==> src/rtl/cf_fft_pkg.sv <==
// Shared definitions for the 1024-point FFT control slice: phase codes,
// default transform size and a bit-reverse helper.
package cf_fft_pkg;

  localparam int unsigned FFT_LOG2N = 10;
  localparam int unsigned FFT_N     = 1 << FFT_LOG2N;

  typedef enum logic [2:0] {
    PH_IDLE    = 3'b000,
    PH_LOAD    = 3'b001,
    PH_DRAIN   = 3'b010,
    PH_COMPUTE = 3'b011,
    PH_DONE    = 3'b100,
    PH_UNLOAD  = 3'b110
  } phase_e;

  // Reverses the low w bits of x; w is expected to be an elaboration constant <= 16.
  function automatic logic [15:0] bit_reverse(input logic [15:0] x, input int unsigned w);
    logic [15:0] r;
    r = '0;
    for (int unsigned i = 0; i < 16; i++) begin
      if (i < w) r[4'(i)] = x[4'(w - 1 - i)];
    end
    return r;
  endfunction

endpackage

==> src/rtl/cf_fft_bitrev.sv <==
// Combinational bit-reverser producing the UNLOAD sample address.
module cf_fft_bitrev
  import cf_fft_pkg::*;
#(
  parameter int unsigned W = FFT_LOG2N
) (
  input  logic [W-1:0] a,
  output logic [W-1:0] y
);

  assign y = W'(bit_reverse(16'(a), W));

endmodule

==> src/rtl/cf_fft_1024_8_seq.sv <==
// Control sequencer for the FFT core: load, per-stage compute with drain gaps,
// bit-reversed unload, and a one-cycle done pulse.
module cf_fft_1024_8_seq
  import cf_fft_pkg::*;
#(
  parameter int unsigned LOG2N    = FFT_LOG2N,
  parameter int unsigned BFLY_LAT = 3
) (
  input  logic             clk,
  input  logic             rst,
  input  logic             start,
  input  logic             in_valid,
  output logic             in_ready,
  input  logic             out_ready,
  output logic             out_valid,
  output logic [2:0]       phase,
  output logic [LOG2N-1:0] addr,
  output logic [LOG2N-2:0] bfly_idx,
  output logic [3:0]       stage,
  output logic             bfly_en,
  output logic             busy,
  output logic             done
);

  localparam int unsigned N  = 1 << LOG2N;
  localparam int unsigned IW = LOG2N - 1;
  localparam int unsigned DW = (BFLY_LAT > 1) ? $clog2(BFLY_LAT) : 1;

  localparam logic [LOG2N-1:0] CNT_LAST   = LOG2N'(N - 1);
  localparam logic [IW-1:0]    BFLY_LAST  = IW'(N / 2 - 1);
  localparam logic [DW-1:0]    DRAIN_LAST = DW'(BFLY_LAT - 1);
  localparam logic [3:0]       STAGE_LAST = 4'(LOG2N - 1);

  phase_e           ph;
  logic [LOG2N-1:0] cnt;
  logic [LOG2N-1:0] cnt_rev;
  logic [DW-1:0]    drain;

  // Phase register and all counters; terminal tests are exact equality.
  always_ff @(posedge clk) begin
    if (rst) begin
      ph       <= PH_IDLE;
      cnt      <= '0;
      bfly_idx <= '0;
      stage    <= '0;
      drain    <= '0;
    end else begin
      unique case (ph)
        PH_IDLE: begin
          if (start) ph <= PH_LOAD;
        end
        PH_LOAD: begin
          if (in_valid) begin
            cnt <= cnt + LOG2N'(1);
            if (cnt == CNT_LAST) begin
              ph       <= PH_COMPUTE;
              cnt      <= '0;
              bfly_idx <= '0;
              stage    <= '0;
            end
          end
        end
        PH_COMPUTE: begin
          bfly_idx <= bfly_idx + IW'(1);
          if (bfly_idx == BFLY_LAST) begin
            ph    <= PH_DRAIN;
            drain <= '0;
          end
        end
        PH_DRAIN: begin
          if (drain == DRAIN_LAST) begin
            if (stage == STAGE_LAST) begin
              ph  <= PH_UNLOAD;
              cnt <= '0;
            end else begin
              ph       <= PH_COMPUTE;
              stage    <= stage + 4'(1);
              bfly_idx <= '0;
            end
          end else begin
            drain <= drain + DW'(1);
          end
        end
        PH_UNLOAD: begin
          if (out_ready) begin
            cnt <= cnt + LOG2N'(1);
            if (cnt == CNT_LAST) begin
              ph  <= PH_DONE;
              cnt <= '0;
            end
          end
        end
        PH_DONE: begin
          ph       <= PH_IDLE;
          stage    <= '0;
          bfly_idx <= '0;
        end
        default: ph <= PH_IDLE;
      endcase
    end
  end

  cf_fft_bitrev #(.W(LOG2N)) u_bitrev (
    .a (cnt),
    .y (cnt_rev)
  );

  // Outputs decode from registered state only.
  assign phase     = ph;
  assign in_ready  = (ph == PH_LOAD);
  assign out_valid = (ph == PH_UNLOAD);
  assign bfly_en   = (ph == PH_COMPUTE);
  assign busy      = (ph != PH_IDLE);
  assign done      = (ph == PH_DONE);
  assign addr      = (ph == PH_UNLOAD) ? cnt_rev : cnt;

endmodule

==> config.mk <==
export PLATFORM = ihp-sg13g2
export DESIGN_NAME = cf_fft_1024_8_seq
export DESIGN_NICKNAME = d
export VERILOG_FILES = /design/src/rtl/cf_fft_pkg.sv /design/src/rtl/cf_fft_bitrev.sv /design/src/rtl/cf_fft_1024_8_seq.sv
export SDC_FILE = /design/constraint.sdc
export NUM_CORES = 1
export LEC_CHECK = 0
export ABC_CLOCK_PERIOD_IN_PS = 1370
export BUFFER_PORTS_ARGS = -buffer_cell sg13g2_buf_2
export CORE_MARGIN = 20
export CORE_UTILIZATION = 57
export CTS_CLUSTER_SIZE = 7
export DETAILED_ROUTE_END_ITERATION = 8
export PLACE_DENSITY = 0.84
export SKIP_CTS_REPAIR_TIMING = 1
export SLEW_MARGIN = 20
export SYNTH_ARGS = -nofsm -noshare
export SYNTH_HDL_FRONTEND = slang
export SYNTH_SLANG_ARGS = --single-unit
==> constraint.sdc <==
create_clock -name clk -period 1.37 [get_ports clk]
set_input_delay 0.137 -clock clk [delete_from_list [all_inputs] [get_ports clk]]
set_output_delay 0.137 -clock clk [all_outputs]
set_load 0.01 [all_outputs]
# Yosys cells after proc, flatten, opt, wreduce, memory -nomap -nowiden
# Index checks and enable logic that the tools add are counted.
[word_totals]
in_bits = 5
output_inout_bits = 31
register_bits = 28
wordCells = 68
[classes]
n_eq_ne = 19
n_reduce_logical = 11
addsub = 4
n_mux = 29
[op_table]
columns = ["cell", "n"]
rows = [
  ["10-bit two-way mux", 6],
  ["9-bit two-way mux", 4],
  ["9-bit case mux with 4 select lines", 1],
  ["10-bit case mux with 3 select lines", 1],
  ["3-bit two-way mux", 8],
  ["4-bit two-way mux", 4],
  ["3-bit case mux with 5 select lines", 1],
  ["5-bit AND reduction", 3],
  ["2-bit inequality test (second input constant)", 7],
  ["4-bit case mux with 3 select lines", 1],
  ["10-bit by 1-bit adder with 10-bit output (second input constant)", 1],
  ["10-bit equality test (second input constant)", 1],
  ["9-bit by 1-bit adder with 9-bit output (second input constant)", 1],
  ["9-bit equality test (second input constant)", 1],
  ["3-bit nonzero test", 3],
  ["7-bit AND reduction", 1],
  ["3-bit by 2-bit equality test with 1-bit output (second input constant)", 2],
  ["3-bit equality test (second input constant)", 2],
  ["2-bit by 1-bit inequality test with 1-bit output (second input constant)", 3],
  ["4-bit by 1-bit adder with 4-bit output (second input constant)", 1],
  ["4-bit equality test (second input constant)", 1],
  ["2-bit two-way mux", 2],
  ["2-bit case mux with 2 select lines", 1],
  ["4-bit nonzero test", 1],
  ["other kinds (6)", 6],
]

# Logic depth before layout (Yosys ltp)
# Gate-level depths: netlist of the first run.
[logic_depth]
ltp_word = 4
depth_mapped = 8
ltp_nobuf = 6

# Cells and area by module
# A second synthesis of the first run with hierarchy kept.
[unflattened]
hier_cells = 258
area_unflattened_um2 = 3674.1
[modules_own_cells]
columns = ["mod", "instances", "area_each_um2", "cells_each", "seq_area_each_um2"]
rows = [
  ["cf_fft_1024_8_seq", 1, 3601.5, 248, 1371.7],
  ["cf_fft_bitrev", 1, 72.6, 10, 0.0],
]

# Worst setup path before layout of the first run
# No wires, ideal clock.
[synth_timing]
kind = "register -> register"
start = "register ph[2], in the netlist phase[2]"
end = "register stage[3]"
path_buffers = 1
t_required_ns = 1.232
setup_ns = 0.138
path_stages_with_launch = 7
t_arrival_ns = 0.952
period_less_slack_ns = 1.090
path_slack_ns = 0.280
path_cell_list = "dfrbpq_1 > buf_8 > nand2b_1 > nor2_2 > a221oi_1 > nor2_1 > a221oi_1"
[synth_between]
elab_chain_len = 3
word_cells_on_any_way = 10
cone_classes = "eq/ne (7); mux (1); reduce/logical (2)"
[synth_lines]
columns = ["item", "line", "text"]
rows = [
  ["start: declaration", "cf_fft_1024_8_seq.sv:34", "phase_e ph;"],
  ["start signal: assignment", "cf_fft_1024_8_seq.sv:42", "ph <= PH_IDLE;"],
  ["start signal: assignment", "cf_fft_1024_8_seq.sv:50", "if (start) ph <= PH_LOAD;"],
  ["start signal: assignment", "cf_fft_1024_8_seq.sv:56", "ph <= PH_COMPUTE;"],
  ["3-bit by 2-bit equality test with 1-bit output, or another cell as far along", "cf_fft_1024_8_seq.sv:48", "unique case (ph)"],
  ["2-bit inequality test (no source line), or another cell as far along", "-", ""],
  ["5-bit AND reduction (no source line)", "-", ""],
  ["end signal: assignment", "cf_fft_1024_8_seq.sv:77", "stage <= stage + 4'(1);"],
  ["end: declaration", "cf_fft_1024_8_seq.sv:19", "output logic [3:0] stage,"],
]
# Parallel ways exist; a longest one is shown, timed or not.
# A chain may end at the register's enable or synchronous reset.

# Final worst setup path of the first run
[layout_timing]
start = "register ph[1], in the netlist phase[1]"
end = "register cnt[9]"
[layout_between]
elab_chain_len = 3
word_cells_on_any_way = 10
cone_classes = "eq/ne (7); mux (1); reduce/logical (2)"
[layout_lines]
columns = ["item", "line", "text"]
rows = [
  ["3-bit by 2-bit equality test with 1-bit output, or another cell as far along", "cf_fft_1024_8_seq.sv:48", ""],
  ["2-bit inequality test (no source line) or 3-bit nonzero test (tied branches)", "-", ""],
  ["5-bit AND reduction (no source line)", "-", ""],
  ["end signal: assignment", "cf_fft_1024_8_seq.sv:54", "cnt <= cnt + LOG2N'(1);"],
  ["end signal: assignment", "cf_fft_1024_8_seq.sv:86", "cnt <= cnt + LOG2N'(1);"],
  ["end: declaration", "cf_fft_1024_8_seq.sv:35", "logic [LOG2N-1:0] cnt;"],
]
# Parallel ways exist; a longest one is shown, timed or not.

==> results_dict.tcl, run 1 <==
set metrics [dict create \
    outcome "complete, no violations" \
    syn_to_final_growth_pct 17.6 \
    die_width_um 120 \
    cts_tree "done" \
    fin_setup_tns_ns 0 \
    yosysMostFrequentCell "a21oi_1" \
    use_metal4_pct 0.102 \
    die-height_um 120 \
    start_util_pct 60.3 \
    final_util_pct 70.9 \
    r2r-start "phase[1]$_SDFFE_PP0P_" \
    ys_top_cells_by_area "dfrbpq_1 (38%), a21oi_1 (8.3%), o21ai_1 (6.3%)" \
    synthFlopType "dfrbpq_1" \
    via_count 2056 \
    slew_headroom_pct 87.2 \
    dr.pass1.iters 4 \
    placed_area_sq_um 4130 \
    ant_nets 0 \
    cp.arrival_ns 1.35 \
    synth.avg_cell_area_sq_um 14.2 \
    synth_top_area_share_pct 38.0 \
    drv_cap 0 \
    grt.busiest_layer "Metal2" \
    cp_slowest_stage_delay_ns 0.26 \
    hold_ws_ns 0.246 \
    worst-setup-path-type "register to register" \
    hpwlAfterDp_mm 5.92 \
    grt_pass1_wl_mm 11.9 \
    dieArea_sq_um 14300 \
    cp.required_ns 1.44 \
    clk_latency_ns 0.19 \
    taps 0 \
    row_count 20 \
    layout_min_cycle_time_ns 1.28 \
    numClockSinks 28 \
    drive_above_1_share_pct 17.8 \
    diodes 0 \
    gpl.final_weighted_congestion 0.506 \
    syn_area_sq_um 3610 \
    cts_root_buf "buf_4" \
    worst-path-max-fanout 8 \
    ys_seq_area_share_pct 38.0 \
    path_clk_slew_ns 0.05 \
    final_cell_area_sq_um 4250 \
    drt-wirelength-per-cell_um 22.2 \
    fin_crit_sh_pct 93.6 \
    setup_violations 0 \
    port_buffers 35 \
    cp-startpoint "phase[1]$_SDFFE_PP0P_" \
    p_per_area_nw_per_um2 506 \
    gr-total-overflow 0 \
    htreeDepth 2 \
    yosys_warnings 1 \
    core-area_sq_um 5990 \
    final_nets 344 \
    ys_top_cells_by_count "a21oi_1 (33), dfrbpq_1 (28), nand2_1 (27)" \
    ir_worst_vdd_v 0.00359 \
    vias_per_cell 6.10 \
    hold_violations 0 \
    grt_start_max_net_pins 9 \
    crit_chain "buf_1 > buf_1 > inv_1 > a22oi_1 > a221oi_1 > buf_1 > o21ai_1 > a21oi_1" \
    finalWirelength_mm 7.47 \
    finalPower_mw 2.15 \
    power.leakage_nw 124 \
    path_common_cell "buf_1" \
    hold_path.startpoint "rst" \
    slowest_stage "dfrbpq_1" \
    synth_largest_area_cell "dfrbpq_1" \
    drv_fanout 0 \
    drc 0 \
    grtUsagemetal3_pct 10.6 \
    crit_path_end_kind "register" \
    grt_pass1_vias 1977 \
    grt.total_usage_pct 7.15 \
    start_kind "register" \
    synth-seq-cells 28 \
    postSynthCellCount 255 \
    yosysUniqueCellTypes 38 \
    fmax_mhz 780 \
    hold_path_class "input pin to register" \
    cts_buffer_depth 2 \
    ioPinCount 36 \
    fin_skew_ns 0.00548 \
    path_buf_inv 4 \
    antenna_found_initial 0 \
    metal2_usage_pct 19.1 \
    drt-initial-drc-count 131 \
    finalMaxSlewViolations 0 \
    path_delay_family "buffers and inverters" \
    cts_buffers 5 \
    rsz0062_at_grt "no" \
    worst_pin_slew_ns 0.322 \
]
[routing by layer]
layer,vias to the layer above,routed length [um]
Metal5,-,18
Metal4,2,326
Metal3,71,3160
Metal2,918,3960
Metal1,1065,-
[cell type report]
class                           instances  area, sq um
Timing Repair Buffer                   63          530
Fill cell                             319         1740
Sequential cell                        28         1370
Inverter                               16         90.7
Clock buffer                            5         72.6
Tie cell                               28          203
Multi-Input combinational cell        197         1980
[worst reg2reg max path, stage delays in order (launching register included)]
cell      delay [ns]
dfrbpq_1        0.26
buf_1           0.12
buf_1           0.12
inv_1           0.07
a22oi_1         0.10
a221oi_1        0.09
buf_1           0.17
o21ai_1         0.14
a21oi_1         0.08
[registers in the layout (all words and copies together), names as in the netlist]
signal / flops
drain: 2
bfly_idx: 9
stage: 4
cnt: 10
phase: 3
[layout by cell type (no fill, tap or decap), types with 7 or more instances in the layout]
cell	n
inv_1	14
nor3_1	11
buf_1	26
and2_1	9
mux2_1	7
tiehi	28
nand3_1	9
dfrbpq_1	28
buf_2	36
nor2_1	13
a21oi_1	33
nand2_1	27
o21ai_1	25
[worst paths after layout]
path | end | slack, ns | cells past startpoint
max | cnt[9]$_SDFFE_PP0P_ | 0.09 | 8
min | stage[0]$_SDFFE_PP0P_ | 0.25 | 4
max reg2reg | cnt[9]$_SDFFE_PP0P_ | 0.09 | 8
min reg2reg | bfly_idx[2]$_SDFFE_PP0P_ | 0.33 | 2
[cell families (layout without fill, tap and decap cells)]
group	Yosys count	in the layout	synth area share [%]
AO/OA/AOI/OAI	70	70	19.0
other	1	28	0.201
AND/OR/NAND/NOR	116	116	30.1
buffers and inverters	29	84	7.24
multiplexers	9	9	4.62
flip-flops	28	28	38.0
XOR/XNOR	2	2	0.804
[power breakdown]
group / switching [mW] / total, mW / internal [mW]
registers: 0.0415 / 1.22 / 1.17
clock network: 0.165 / 0.300 / 0.135
logic: 0.388 / 0.634 / 0.246
[through the flow]
| stage | cells | setup WS, ns |
|---|---|---|
| after floorplan | 282 | 0.280 |
| after global placement | 328 | 0.109 |
| after detailed placement | 328 | 0.111 |
| after CTS | 333 | 0.0429 |
| after global routing | 337 | 0.00294 |
| final | 337 | 0.0872 |
Note: power is estimated with default switching activity, not from simulation.
==> inputs of run 2 (changes only) <==
--- a/config.mk
+++ b/config.mk
@@ -5,10 +5,11 @@
 export SDC_FILE = /design/constraint.sdc
 export NUM_CORES = 1
 export LEC_CHECK = 0
+export ABC_AREA = 1
 export ABC_CLOCK_PERIOD_IN_PS = 1370
 export BUFFER_PORTS_ARGS = -buffer_cell sg13g2_buf_2
 export CORE_MARGIN = 20
-export CORE_UTILIZATION = 57
+export CORE_UTILIZATION = 56
 export CTS_CLUSTER_SIZE = 7
 export DETAILED_ROUTE_END_ITERATION = 8
 export PLACE_DENSITY = 0.84
==> constraint.sdc (replaced) <==
create_clock -name clk -period 1.37 [get_ports clk]
set_input_delay 0.137 -clock clk [delete_from_list [all_inputs] [get_ports clk]]
set_output_delay 0.137 -clock clk [all_outputs]
set_load 0.05 [all_outputs]
==> run 2 against run 1 <==
The flow now finishes with violations (setup timing). Critical path depth grew 4. Worst hold slack got worse by 0.14 ns. Synthesized cell count decreased by 2.4%. Non-clock buffer count is 34 higher. Sequential share of layout area decreased by 0.83 points. Utilization increased by 9.5 points. Global-route usage is 0.83 points lower. Register-to-register slack lost 0.099 ns. Die area is 5.1% lower. Cell area grew 3.8%. Sequential cell count stayed put.
==> results_dict.tcl, run 2 <==
set metrics [dict create \
    synth-seq-cells 28 \
    pre_cts_slack_ns 0.0227 \
    diodes 0 \
    setup_violations 2 \
    postSynthCellCount 249 \
    crit_path_end_kind "register" \
    vias_per_cell 5.42 \
    outcome "finished, violations left" \
    path_common_cell "nor2_2" \
    worst-path-max-fanout 4 \
    cts_buffer_depth 2 \
    ioPinCount 36 \
    cts_tree "done" \
    cts_root_buf "buf_4" \
    ys_top_cells_by_count "nand2_1 (37), inv_1 (34), dfrbpq_1 (28)" \
    die_width_um 116 \
    power.leakage_nw 94.6 \
    synthFlopType "dfrbpq_1" \
    regMostFlops "cnt" \
    drc 0 \
    gpl.final_weighted_congestion 0.511 \
    largestRegisters "cnt (10), bfly_idx (9), stage (4)" \
    dr.pass1.iters 4 \
    syn_to_final_growth_pct 34.6 \
    fill_cells 235 \
    rsz0062_at_grt "yes" \
    cp.required_ns 1.45 \
    worst-setup-path-type "register to register" \
    final_cell_mix "buf_1 (57), nand2_1 (34), buf_2 (33)" \
    fin_ws_ns -0.0122 \
    row_count 19 \
    start_kind "register" \
    slowest_stage "dfrbpq_2" \
    taps 0 \
    metal2_length_mm 4.00 \
    yosys_warnings 1 \
    antenna_found_initial 0 \
    hold_path_class "input pin to register" \
    hold_violations 0 \
    path_buf_inv 2 \
    final_nets 375 \
    clk_latency_ns 0.20 \
    port_buffers 35 \
    synth_largest_area_cell "dfrbpq_1" \
    grt_start_max_net_pins 9 \
    die-height_um 116 \
    worst_pin_slew_ns 0.247 \
    largest_reg_flops 10 \
    cts_buffers 5 \
    drive_above_1_share_pct 28.0 \
    hpwlAfterDp_mm 4.94 \
    grt_pass1_vias 1774 \
    finalWirelength_mm 7.23 \
    yosysMostFrequentCell "nand2_1" \
    grt.total_usage_pct 6.32 \
    layout_min_cycle_time_ns 1.38 \
    dieArea_sq_um 13600 \
    fin_crit_sh_pct 101 \
    placed_area_sq_um 3910 \
    cp.arrival_ns 1.46 \
    fmax_mhz 724 \
    ir_worst_vdd_v 0.0174 \
    layout_commonest_cell "buf_1" \
    yosysUniqueCellTypes 31 \
    htreeDepth 2 \
    violations "setup timing" \
    fin_skew_ns 0.00420 \
    core-area_sq_um 5480 \
    syn_area_sq_um 3280 \
    final_util_pct 80.4 \
    finalMaxSlewViolations 0 \
    synth.avg_cell_area_sq_um 13.2 \
    drv_cap 0 \
    path_clk_slew_ns 0.05 \
    drt-initial-drc-count 109 \
    p_per_area_nw_per_um2 741 \
    final_cell_area_sq_um 4410 \
    slew_headroom_pct 90.1 \
    numClockSinks 28 \
    gr-total-overflow 0 \
    path_delay_family "simple AND/OR/NAND/NOR gates" \
    cp_slowest_stage_delay_ns 0.21 \
    wl_metal3_mm 2.83 \
    ant_nets 0 \
    crit_chain "nand2_2 > nor3_2 > nand3_1 > nor3_2 > nand3_1 > buf_2 > inv_2 > nor2_2 > nor2_2 > and2_2 > nor2_1 > nor2_2" \
    drv_fanout 0 \
    ys_seq_area_share_pct 41.9 \
    ys_top_cells_by_area "dfrbpq_1 (42%), nand2_1 (8.2%), a21oi_1 (7.5%)" \
    synth_top_area_share_pct 41.9 \
    via_count 2010 \
    wl_metal4_um 397 \
    drt-wirelength-per-cell_um 19.5 \
    start_util_pct 59.8 \
    grt_pass1_wl_mm 10.1 \
]
run 2: cell types whose count changed in the layout (fill, tap and decap cells not counted), moves of 11 or more:
| cell | previous run | this run |
|---|---|---|
| nand2_2 | 3 | 15 |
| inv_1 | 14 | 31 |
| buf_1 | 26 | 57 |
| nor2_2 | 3 | 14 |
run 2: final timing paths:
kind                             from                  endpoint  slack (ns)  depth (start not counted)
min reg2reg  bfly_idx[3]$_SDFFE_PP0P_  bfly_idx[3]$_SDFFE_PP0P_        0.33                          2
max reg2reg       cnt[0]$_SDFFE_PP0P_     phase[1]$_SDFFE_PP0P_       -0.01                         12
max               cnt[0]$_SDFFE_PP0P_     phase[1]$_SDFFE_PP0P_       -0.01                         12
min                               rst       cnt[6]$_SDFFE_PP0P_        0.10                          2
run 2: cell families (layout without fill, tap and decap cells):
group / count (synthesis) / count (layout) / share of synthesized area (%)
and+or+nand+nor: 123 / 123 / 33.7
other: 1 / 28 / 0.221
AOI/OAI and AO/OA: 51 / 51 / 14.9
buffers and inverters: 45 / 140 / 8.91
DFF: 28 / 28 / 41.9
xor gates and xnor gates: 1 / 1 / 0.443
run 2: area by class of cell:
| class | count | area [sq um] | area share (%) |
|---|---|---|---|
| Timing Repair Buffer | 97 | 846 | 19.2 |
| Tie cell | 28 | 203 | 4.61 |
| Multi-Input combinational cell | 175 | 1680 | 38.1 |
| Sequential cell | 28 | 1390 | 31.5 |
| Inverter | 35 | 198 | 4.49 |
| Clock buffer | 8 | 94.3 | 2.14 |
run 2: layer usage:
metal | share of wire, % | track usage, %
Metal2 | 55 | 16.7
Metal4 | 5.5 | 0
Metal3 | 39 | 9.47
Metal5 | 0 | 0
run 2: power breakdown:
part	switching [mW]	internal, mW
registers	0.0783	1.30
logic	1.03	0.523
clock network	0.176	0.160
run 2: through the flow:
stage	hold WS, ns	TNS [ns]	total power, mW	cells
2_1_floorplan	0.279	-0.118	2.47	276
3_3_place_gp	0.297	0	2.74	327
3_5_place_dp	0.297	0	2.77	327
4_1_cts	0.0987	-0.416	3.10	335
5_1_grt	0.0951	-0.575	3.44	371
6_report	0.105	-0.0180	3.27	371
